**config.mk**
```make
export PLATFORM = asap7
export DESIGN_NAME = p09_brick_wall
export DESIGN_NICKNAME = d
export VERILOG_FILES = /design/src/rtl/p09_brick_wall.sv
export SDC_FILE = /design/constraint.sdc
export NUM_CORES = 1
export LEC_CHECK = 0
export ABC_AREA = 1
export BUFFER_PORTS_ARGS = -buffer_cell BUFx2_ASAP7_75t_R
export CAP_MARGIN = 40
export CORE_MARGIN = 2
export CORE_UTILIZATION = 35
export CORNER = TC
export DETAILED_ROUTE_END_ITERATION = 6
export GPL_TIMING_DRIVEN = 0
export PLACE_DENSITY = 0.59
export SLEW_MARGIN = 10
export SYNTH_ARGS = -nofsm -noshare
export SYNTH_HDL_FRONTEND = slang
export SYNTH_SLANG_ARGS = --single-unit
export TNS_END_PERCENT = 20
```
**constraint.sdc**
```tcl
# times in ps, capacitances in fF
create_clock -name clk -period 900 [get_ports clk]
set_input_delay 0 -clock clk [delete_from_list [all_inputs] [get_ports clk]]
set_output_delay 0 -clock clk [all_outputs]
set_load 2 [all_outputs]
```
**src/rtl/p09_brick_wall.sv**
```systemverilog
// Brick-wall store: alive map, raster position counters, brick pixel, collision strobe, frame-boundary removal/refill.
// Latency: brick_pixel/brick_row 1 cycle after pix_x/pix_y; block_collision combinational; score_pulse 1 cycle after frame_pulse.
// Backpressure: none; follows the raster every cycle and acts on the game logic's flags only at frame_pulse.
module p09_brick_wall #(
    parameter int BRICK_COLS = 12,
    parameter int BRICK_ROWS = 6,
    parameter int BRICK_W    = 52,
    parameter int BRICK_H    = 16,
    parameter int WALL_X0    = 8,
    parameter int WALL_Y0    = 48
) (
    input  logic       clk,
    input  logic       rst,
    input  logic [9:0] pix_x,
    input  logic [8:0] pix_y,
    input  logic       pix_valid,
    input  logic       ball_pixel,
    input  logic       frame_pulse,
    input  logic       clear_hit,
    input  logic       refill,
    output logic       brick_pixel,
    output logic [2:0] brick_row,
    output logic       block_collision,
    output logic       score_pulse,
    output logic [2:0] score_row,
    output logic [6:0] bricks_left,
    output logic       wall_cleared
);

    localparam int NBRICKS = BRICK_COLS * BRICK_ROWS;
    localparam int CW      = $clog2(BRICK_COLS + 1);
    localparam int XW      = $clog2(BRICK_W);
    localparam int YW      = $clog2(BRICK_H);
    localparam int IW      = $clog2(NBRICKS);

    // raster tracking state
    logic          r_valid_d;
    logic [2:0]    r_row;
    logic [YW-1:0] r_yoff;
    logic          r_row_in;
    logic [CW-1:0] r_col;
    logic [XW-1:0] r_xoff;
    logic          r_col_on;

    // pixel stage
    logic          r_brick_pixel;
    logic [2:0]    r_brick_row;
    logic [CW-1:0] r_pix_col;

    // wall state
    logic [NBRICKS-1:0] r_alive;
    logic [6:0]         r_left;
    logic               r_hit_valid;
    logic [2:0]         r_hit_row;
    logic [CW-1:0]      r_hit_col;
    logic               r_score_pulse;
    logic [2:0]         r_score_row;

    logic [31:0]   w_y32;
    logic [2:0]    w_row_calc;
    logic [YW-1:0] w_yoff_calc;
    logic          w_row_in;
    logic          w_line_start;
    logic          w_x_at0;
    logic [2:0]    w_cur_row;
    logic [YW-1:0] w_cur_yoff;
    logic          w_cur_row_in;
    logic [CW-1:0] w_cur_col;
    logic [XW-1:0] w_cur_xoff;
    logic          w_cur_con;
    logic          w_last_x;
    logic          w_last_col;
    logic          w_face;
    logic [IW-1:0] w_idx;
    logic [IW-1:0] w_hit_idx;
    logic          w_wall_cleared;

    assign w_y32 = {23'd0, pix_y};

    // Row and line offset from pix_y by comparing against the constant row boundaries (no divider).
    always_comb begin
        w_row_calc  = '0;
        w_yoff_calc = '0;
        w_row_in    = (w_y32 >= 32'(WALL_Y0)) && (w_y32 < 32'(WALL_Y0 + BRICK_ROWS * BRICK_H));
        for (int k = 0; k < BRICK_ROWS; k++) begin
            if (w_y32 >= 32'(WALL_Y0 + k * BRICK_H)) begin
                w_row_calc  = 3'(k);
                w_yoff_calc = YW'(w_y32 - 32'(WALL_Y0 + k * BRICK_H));
            end
        end
    end

    // The first valid pixel of a line uses the freshly computed row; later pixels use the loaded copy.
    assign w_line_start = pix_valid & ~r_valid_d;
    assign w_cur_row    = w_line_start ? w_row_calc  : r_row;
    assign w_cur_yoff   = w_line_start ? w_yoff_calc : r_yoff;
    assign w_cur_row_in = w_line_start ? w_row_in    : r_row_in;

    // Column counters restart at the wall's left edge; a new line drops any stale column run.
    assign w_x_at0    = pix_valid && (pix_x == 10'(WALL_X0));
    assign w_cur_col  = w_x_at0 ? '0 : r_col;
    assign w_cur_xoff = w_x_at0 ? '0 : r_xoff;
    assign w_cur_con  = w_x_at0 | (r_col_on & ~w_line_start);
    assign w_last_x   = (w_cur_xoff == XW'(BRICK_W - 1));
    assign w_last_col = (w_cur_col == CW'(BRICK_COLS - 1));

    assign w_face = pix_valid && w_cur_con && w_cur_row_in &&
                    (w_cur_xoff < XW'(BRICK_W - 1)) && (w_cur_yoff < YW'(BRICK_H - 1));
    assign w_idx     = IW'(32'(w_cur_row) * 32'(BRICK_COLS) + 32'(w_cur_col));
    assign w_hit_idx = IW'(32'(r_hit_row) * 32'(BRICK_COLS) + 32'(r_hit_col));

    assign w_wall_cleared = (r_left == 7'd0);

    // Advance the row/column position counters with the raster.
    always_ff @(posedge clk) begin
        if (rst) begin
            r_valid_d <= 1'b0;
            r_row     <= '0;
            r_yoff    <= '0;
            r_row_in  <= 1'b0;
            r_col     <= '0;
            r_xoff    <= '0;
            r_col_on  <= 1'b0;
        end else begin
            r_valid_d <= pix_valid;
            if (w_line_start) begin
                r_row    <= w_row_calc;
                r_yoff   <= w_yoff_calc;
                r_row_in <= w_row_in;
            end
            if (pix_valid) begin
                if (w_cur_con) begin
                    if (w_last_x) begin
                        r_xoff   <= '0;
                        r_col    <= w_cur_col + 1'b1;
                        r_col_on <= ~w_last_col;
                    end else begin
                        r_xoff   <= w_cur_xoff + 1'b1;
                        r_col    <= w_cur_col;
                        r_col_on <= 1'b1;
                    end
                end else begin
                    r_col_on <= 1'b0;
                end
            end
        end
    end

    // Register the brick pixel and its position so collisions name the brick that was drawn.
    always_ff @(posedge clk) begin
        if (rst) begin
            r_brick_pixel <= 1'b0;
            r_brick_row   <= '0;
            r_pix_col     <= '0;
        end else begin
            r_brick_pixel <= w_face & r_alive[w_idx];
            r_brick_row   <= w_cur_row;
            r_pix_col     <= w_cur_col;
        end
    end

    // Capture the first hit of a frame; apply refill or removal only at the frame boundary.
    always_ff @(posedge clk) begin
        if (rst) begin
            r_alive       <= '1;
            r_left        <= 7'(NBRICKS);
            r_hit_valid   <= 1'b0;
            r_hit_row     <= '0;
            r_hit_col     <= '0;
            r_score_pulse <= 1'b0;
            r_score_row   <= '0;
        end else begin
            r_score_pulse <= 1'b0;
            if (frame_pulse) begin
                r_hit_valid <= 1'b0;
                if (refill || w_wall_cleared) begin
                    r_alive <= '1;
                    r_left  <= 7'(NBRICKS);
                end else if (clear_hit && r_hit_valid && r_alive[w_hit_idx]) begin
                    r_alive[w_hit_idx] <= 1'b0;
                    r_left             <= r_left - 1'b1;
                    r_score_pulse      <= 1'b1;
                    r_score_row        <= r_hit_row;
                end
            end else if (block_collision && !r_hit_valid) begin
                r_hit_valid <= 1'b1;
                r_hit_row   <= r_brick_row;
                r_hit_col   <= r_pix_col;
            end
        end
    end

    assign brick_pixel     = r_brick_pixel;
    assign brick_row       = r_brick_row;
    assign block_collision = r_brick_pixel & ball_pixel;
    assign score_pulse     = r_score_pulse;
    assign score_row       = r_score_row;
    assign bricks_left     = r_left;
    assign wall_cleared    = w_wall_cleared;

endmodule
```
==> reports/results.ini, run 1 <==
[outcome]
outcome=complete, no violations

[floorplan]
die_x_um=22.4
die_h_um=22.4
io_pins=43
dieArea_um2=503
rows=67
coreArea_um2=332
start_util_pct=35.8

[setup_path]
cp_max_fo=10
r2r-end=r_alive[49]$_SDFFE_PP1P_
r2r_cells=14
cp-end-kind=flop
worstSetupPathType=flop to flop
reg2reg_slack_ps=343
crit_required_ps=969
reg2reg_from=r_hit_row[0]$_SDFFE_PP0P_
worstSetupStartpointType=flop
arrival_ps=626

[logic_synthesis]
synth_comb_area_leader=compound AO/OA/AOI/OAI gates
ys_seq_area_share_pct=28.5
synth-simple-area-share_pct=25.8
yosys.area.top_type=DFFHQNx1
synth_area_um2=119
yosys_warnings=1
synthAdderAreaFrac_pct=0.344
synth_xor_area_share_pct=2.31
syn_area_per_cell_um2=0.119
ys_top_cells_by_area=DFFHQNx1 (28%), AOI21x1 (12%), OAI21x1 (11%)
synthDistinctLibCells=33
async_flop_share_pct=0
netlist.area_leader.share_pct=28.5
syn_inst=998
syn_nets=1026
ys_ff_latch=116
synth_compound_area_share_pct=34.1
synth_ff_type=DFFHQNx1

[cts]
insertion_delay_ps=85
cts_root_buffer=BUFx4
clock_sinks=116
numCtsBuffers=17
ctsResizeCount=0
cts_tree=built
clk_pin_slew_ps=15
clockBufferDepth=2
htreeDepth=4

[route]
postRouteAntennaNets=0
wl_per_cell_um=2.41
vias=8911
via_per_inst=7.13
wl_um=3010
drc=0
routed-wl-m3_um=1460
first_pass_iters=3
wl_m4_um=195
wl_m2_um=1280
initialDrtViolationCount=182

[pwr]
irDropWorstVdd_mv=1.22
clkPwrFrac_pct=50.6
sw_frac_of_total_pct=23.4
combPwrFrac_pct=9.8
power_density_nw_per_um2=2900
intPower_uw=299
leakage_nw=132
seqPwrFrac_pct=39.6
switchingPower_uw=91.5

[global_routing]
grt_pass1_vias=7973
gr-total-overflow=0
grt.total_usage_pct=7.25
grt_max_degree=17
grt_pass1_wl_um=4570

[flow_run]
maxCapViolCount=0

[final_layout]
drive_gt1_share_pct=26.7
final_net_count=1133
antennaDiodeCount=0
syn_to_final_growth_pct=13.6

[timing]
tns_ps=0
rsz0062_at_grt=no
setup_violations=0
whs_ps=3.51
worst_pin_slew_ps=199
hold_violations=0
fmax_mhz=1790
max_slew_margin_pct=37.7
post-route-min-period_ps=557
period_share_pct=61.9
skew_ps=5.68
drv_slew=0

[worst_hold_path]
min_to=r_yoff[2]$_SDFF_PP0_
hold_class=input port to flop
whs_path_depth=7
hp-start=pix_y[2]

[placed_design]
numPortBuffers=40
place_hpwl_um=2150
gp_congestion=0.588

[state kept, by name (all words and copies together), names as in the netlist]
register / cells
bricks_left: 7
r_xoff: 6
r_col: 4
score_row: 3
brick_pixel: 1
score_pulse: 1
r_row_in: 1
r_hit_row: 3
r_yoff: 4
r_alive: 72
r_pix_col: 4
r_hit_valid: 1
r_valid_d: 1
brick_row: 3
r_hit_col: 4
r_col_on: 1
[cell usage in the layout (no fill, tap or decap), types with 4 or more instances in the layout]
cell      instances
BUFx10           22
DFFHQNx1        116
INVx3             4
AOI211x1          7
AO21x1           58
NAND3x1          12
BUFx3             5
AOI21x1         119
OA211x2           9
XOR2x2           12
INVx1            92
INVx2             4
BUFx5             5
OAI21x1         117
BUFx2           138
OA21x2           37
XNOR2x2           4
OR3x1             7
AND2x2           33
NAND2x1         141
NOR2x1          106
AOI22x1          10
BUFx6f           10
AND3x1           26
[cell families (layout without fill, tap and decap cells)]
family	count (synthesis)	count (layout)
AOI/OAI and AO/OA	359	359
buffers and inverters	168	286
xor gates and xnor gates	17	17
adders and majority gates	2	2
and+or+nand+nor	336	336
DFF	116	116
[final cells by class]
class                   count  area (um2)
inverters                  98        4.40
flip-flops and latches    116        33.8
multi-input cells         714        74.2
fillers                  1671         197
plain buffers              70        6.36
repair buffers             88        6.42
clock inverters             3       0.248
clock buffers              27        5.61
well taps                 134        3.91
[layer usage]
metal  global-route usage [%]  share of wire (%)  up-vias
M2                       17.4                 42     5003
M3                       14.4                 49      366
M6                          0                  0        0
M1                          -                  -     3481
M5                       1.81                2.6        0
M4                       1.45                6.5       61
M7                          0                  0        -
[critical path: stages (launching register included)]
cell	delay [ps]
DFFHQNx1	51
BUFx4f	27
XOR2x2	37
FAx1	137
INVx1	70
AND2x2	45
NAND2x1	14
NAND2x1	14
NOR2x1	17
OAI21x1	15
OAI21x1	16
BUFx6f	30
BUFx6f	32
AOI21x1	12
OAI21x1	14
[timing repair]
| item | in CTS | in global routing |
|---|---|---|
| endpoints found under the hold margin | 34 | 0 |
| setup buffers | 0 | 0 |
| hold buffers | 48 | 0 |
[worst max path at each step]
| stage | start | end |
|---|---|---|
| 3_5_place_dp | r_hit_row[0]$_SDFFE_PP0P_ | r_alive[48]$_SDFFE_PP1P_ |
| 3_3_place_gp | r_hit_row[0]$_SDFFE_PP0P_ | r_alive[52]$_SDFFE_PP1P_ |
| 2_1_floorplan | r_hit_row[0]$_SDFFE_PP0P_ | r_alive[33]$_SDFFE_PP1P_ |
| 5_1_grt | r_hit_row[0]$_SDFFE_PP0P_ | r_alive[42]$_SDFFE_PP1P_ |
| 6_report | r_hit_row[0]$_SDFFE_PP0P_ | r_alive[49]$_SDFFE_PP1P_ |
| 4_1_cts | r_hit_row[0]$_SDFFE_PP0P_ | r_alive[65]$_SDFFE_PP1P_ |
[metrics by stage]
stage          setup WS [ps]  area, um2  power (mW)  instances  util (%)
6_report                 343        135       0.391       1250      40.6
4_1_cts                  353        135       0.393       1250      40.6
2_1_floorplan            429        119       0.187        998         -
3_3_place_gp             351        126       0.194       1172      37.8
3_5_place_dp             352        126       0.194       1172      37.8
5_1_grt                  328        135       0.399       1250      40.6
[Yosys cell counts, types with 4 or more instances]
master,count
INVx2,4
NAND2x1,141
AOI21x1,119
OAI21x1,117
BUFx3,5
BUFx5,5
BUFx6f,10
AND2x2,33
AOI22x1,10
OR3x1,7
XNOR2x2,4
AND3x1,26
AOI211x1,7
NOR2x1,106
DFFHQNx1,116
OA21x2,37
OA211x2,9
AO21x1,58
NAND3x1,12
BUFx2,48
INVx1,92
XOR2x2,12
[power groups by stage]
stage	logic, mW	registers, mW	clock network (mW)
after floorplan	0.0276	0.159	0
after global placement	0.0349	0.159	0
after detailed placement	0.0349	0.159	0
after CTS	0.0384	0.155	0.200
after global routing	0.0401	0.155	0.204
final	0.0383	0.155	0.198
No activity file was read; power rests on OpenSTA's default activity.
==> run 2, diff against run 1 <==
- ABC_AREA: 1 -> 0
- clock period: 900 -> 560 ps (I/O delays scaled with it)
==> reports/results.ini, run 2 <==
[final_layout]
antennaDiodeCount=0
final_net_count=987
regMostFlops=r_alive
final_common_cell=BUFx2
largest_reg_flops=72
drive_gt1_share_pct=32.8
final_util_pct=41.2
n_fill_cell=1471
mostFrequentLayoutCells=BUFx2 (138), DFFHQNx1 (116), AND3x1 (96)
syn_to_final_growth_pct=14.4
instances_no_fill=1098

[setup_path]
cp-end-kind=flop
crit_required_ps=627
slowest_delay_ps=55
worstSetupStartpointType=flop
crit_chain=BUFx6f -> XOR2x2 -> FAx1 -> XOR2x2 -> AO21x1 -> AND3x1 -> OA31x2 -> OR4x1 -> AO221x1 -> AND4x2 -> BUFx12f -> BUFx12f -> AOI22x1
worst_path_max_delay_cell=DFFHQNx1
arrival_ps=611
worstSetupPathType=flop to flop
cp_max_fo=10
crit_family=compound AO/OA/AOI/OAI gates
path_buf_inv=3

[timing]
post-route-min-period_ps=544
setup_violations=0
drv_slew=0
fmax_mhz=1840
setup_ws_ps=16.2
worst_pin_slew_ps=93.0
period_share_pct=97.1
max_slew_margin_pct=70.9
hold_violations=0
skew_ps=7.11
tns_ps=0
rsz0062_at_grt=no

[route]
wl_um=3040
postRouteAntennaNets=0
wl_per_cell_um=2.77
drc=0
first_pass_iters=4
vias=8924
via_per_inst=8.13
initialDrtViolationCount=258

[logic_synthesis]
synth_area_um2=110
synth_ff_type=DFFHQNx1
ys_ff_latch=116
synthDistinctLibCells=43
yosys_warnings=1
async_flop_share_pct=0
syn_inst=856
syn_area_per_cell_um2=0.128
yosys.area.top_type=DFFHQNx1
yosysMostFrequentCell=DFFHQNx1
netlist.area_leader.share_pct=30.9
ys_seq_area_share_pct=30.9
synth.top_cells.by_count=DFFHQNx1 (116), AND3x1 (96), INVx1 (92)
syn_nets=884
ys_top_cells_by_area=DFFHQNx1 (31%), AOI22x1 (10%), AND3x1 (7.7%)

[pwr]
leakage_nw=126
irDropWorstVdd_mv=1.68
power_density_nw_per_um2=4890

[placed_design]
place_ws_ps=-28.8
numPortBuffers=41
place_hpwl_um=2180
gp_congestion=0.617
dp_cells=1025

[floorplan]
rows=64
io_pins=43
die_x_um=21.7
dieArea_um2=470
start_util_pct=36.0
coreArea_um2=304
die_h_um=21.7

[cts]
clockBufferDepth=2
clk_pin_slew_ps=15
numCtsBuffers=17
cts_tree=built
clock_sinks=116
cts_root_buffer=BUFx4
insertion_delay_ps=86
htreeDepth=4
ctsResizeCount=0

[global_routing]
grt.total_usage_pct=7.53
grt_pass1_vias=7624
gr-total-overflow=0
grt_pass1_wl_um=4490
grt_max_degree=17

[worst_hold_path]
hold_class=input port to flop

[flow_run]
maxCapViolCount=0

[outcome]
outcome=complete, no violations

==> run 2: cell types whose count changed after synthesis, sizes merged, moves of 65 or more <==
cell   previous run  this run
NOR2            106        26
NAND2           144        54
AND3             26        96
AOI21           119        12
OAI21           117         5
AOI22            10        75
==> run 2: path summary, 6_finish.rpt <==
path         slack [ps]  cells after the start                  endpoint                       from
max                  16                     13  r_alive[12]$_SDFFE_PP1P_  r_hit_row[0]$_SDFFE_PP0P_
min                   3                      6       r_row_in$_SDFF_PP0_                        rst
max reg2reg          16                     13  r_alive[12]$_SDFFE_PP1P_  r_hit_row[0]$_SDFFE_PP0P_
min reg2reg          52                      1   r_alive[1]$_SDFFE_PP1P_    r_alive[1]$_SDFFE_PP1P_
==> run 2: stage by stage <==
stage / cell area (um2) / hold slack (ps) / total power, mW
after floorplan: 110 / -0.907 / 0.285
after global placement: 116 / 26.7 / 0.293
after detailed placement: 116 / 26.1 / 0.293
after CTS: 125 / 1.41 / 0.615
after global routing: 125 / 2.22 / 0.625
final: 125 / 3.26 / 0.612
==> run 2: per-layer routing <==
metal,GRT usage (%),up-vias,wire [um]
M1,-,3330,-
M2,19.2,5039,1320
M3,14.3,525,1410
M4,2.09,30,283
M5,0.946,0,25
M6,0,0,0
M7,0,-,0
==> run 2: cells by family after synthesis <==
kind of cell,count (synthesis),synth area share (%)
and+or+nand+nor,316,26.2
DFF,116,30.9
buffers and inverters,163,9.84
AOI/OAI and AO/OA,251,31.6
xor gates and xnor gates,7,1.05
adders and majority gates,3,0.492
==> run 2: area by class of cell <==
type	count	area [um2]	share of cell area (%)
clock inverter	3	0.248	0.198
buffer	71	6.75	5.38
clock buffer	27	5.67	4.52
multi-input combinational	577	64.9	51.8
inverter	92	4.02	3.21
tap	128	3.73	2.98
timing repair buffer	84	6.17	4.92
sequential	116	33.8	27.0
==> run 2: what timing repair did <==
action,in CTS,in global routing
setup buffers,2,1
setup endpoints to repair,1,77
hold buffers,40,0
endpoints found under the hold margin,27,0
pin swaps,1,1
==> run 2: power breakdown <==
part	leakage [nW]	internal [mW]	switching [mW]	total (mW)
combinational	92.4	0.0193	0.0244	0.0438
sequential	24.9	0.247	0.000643	0.248
clock	8.79	0.213	0.108	0.321
total	126	0.479	0.133	0.612
==> run 2: worst min-delay path, stage by stage <==
cell	delay (ps)
BUFx2	13
BUFx2	16
BUFx2	20
BUFx2	20
NOR2x1	12
BUFx2	19
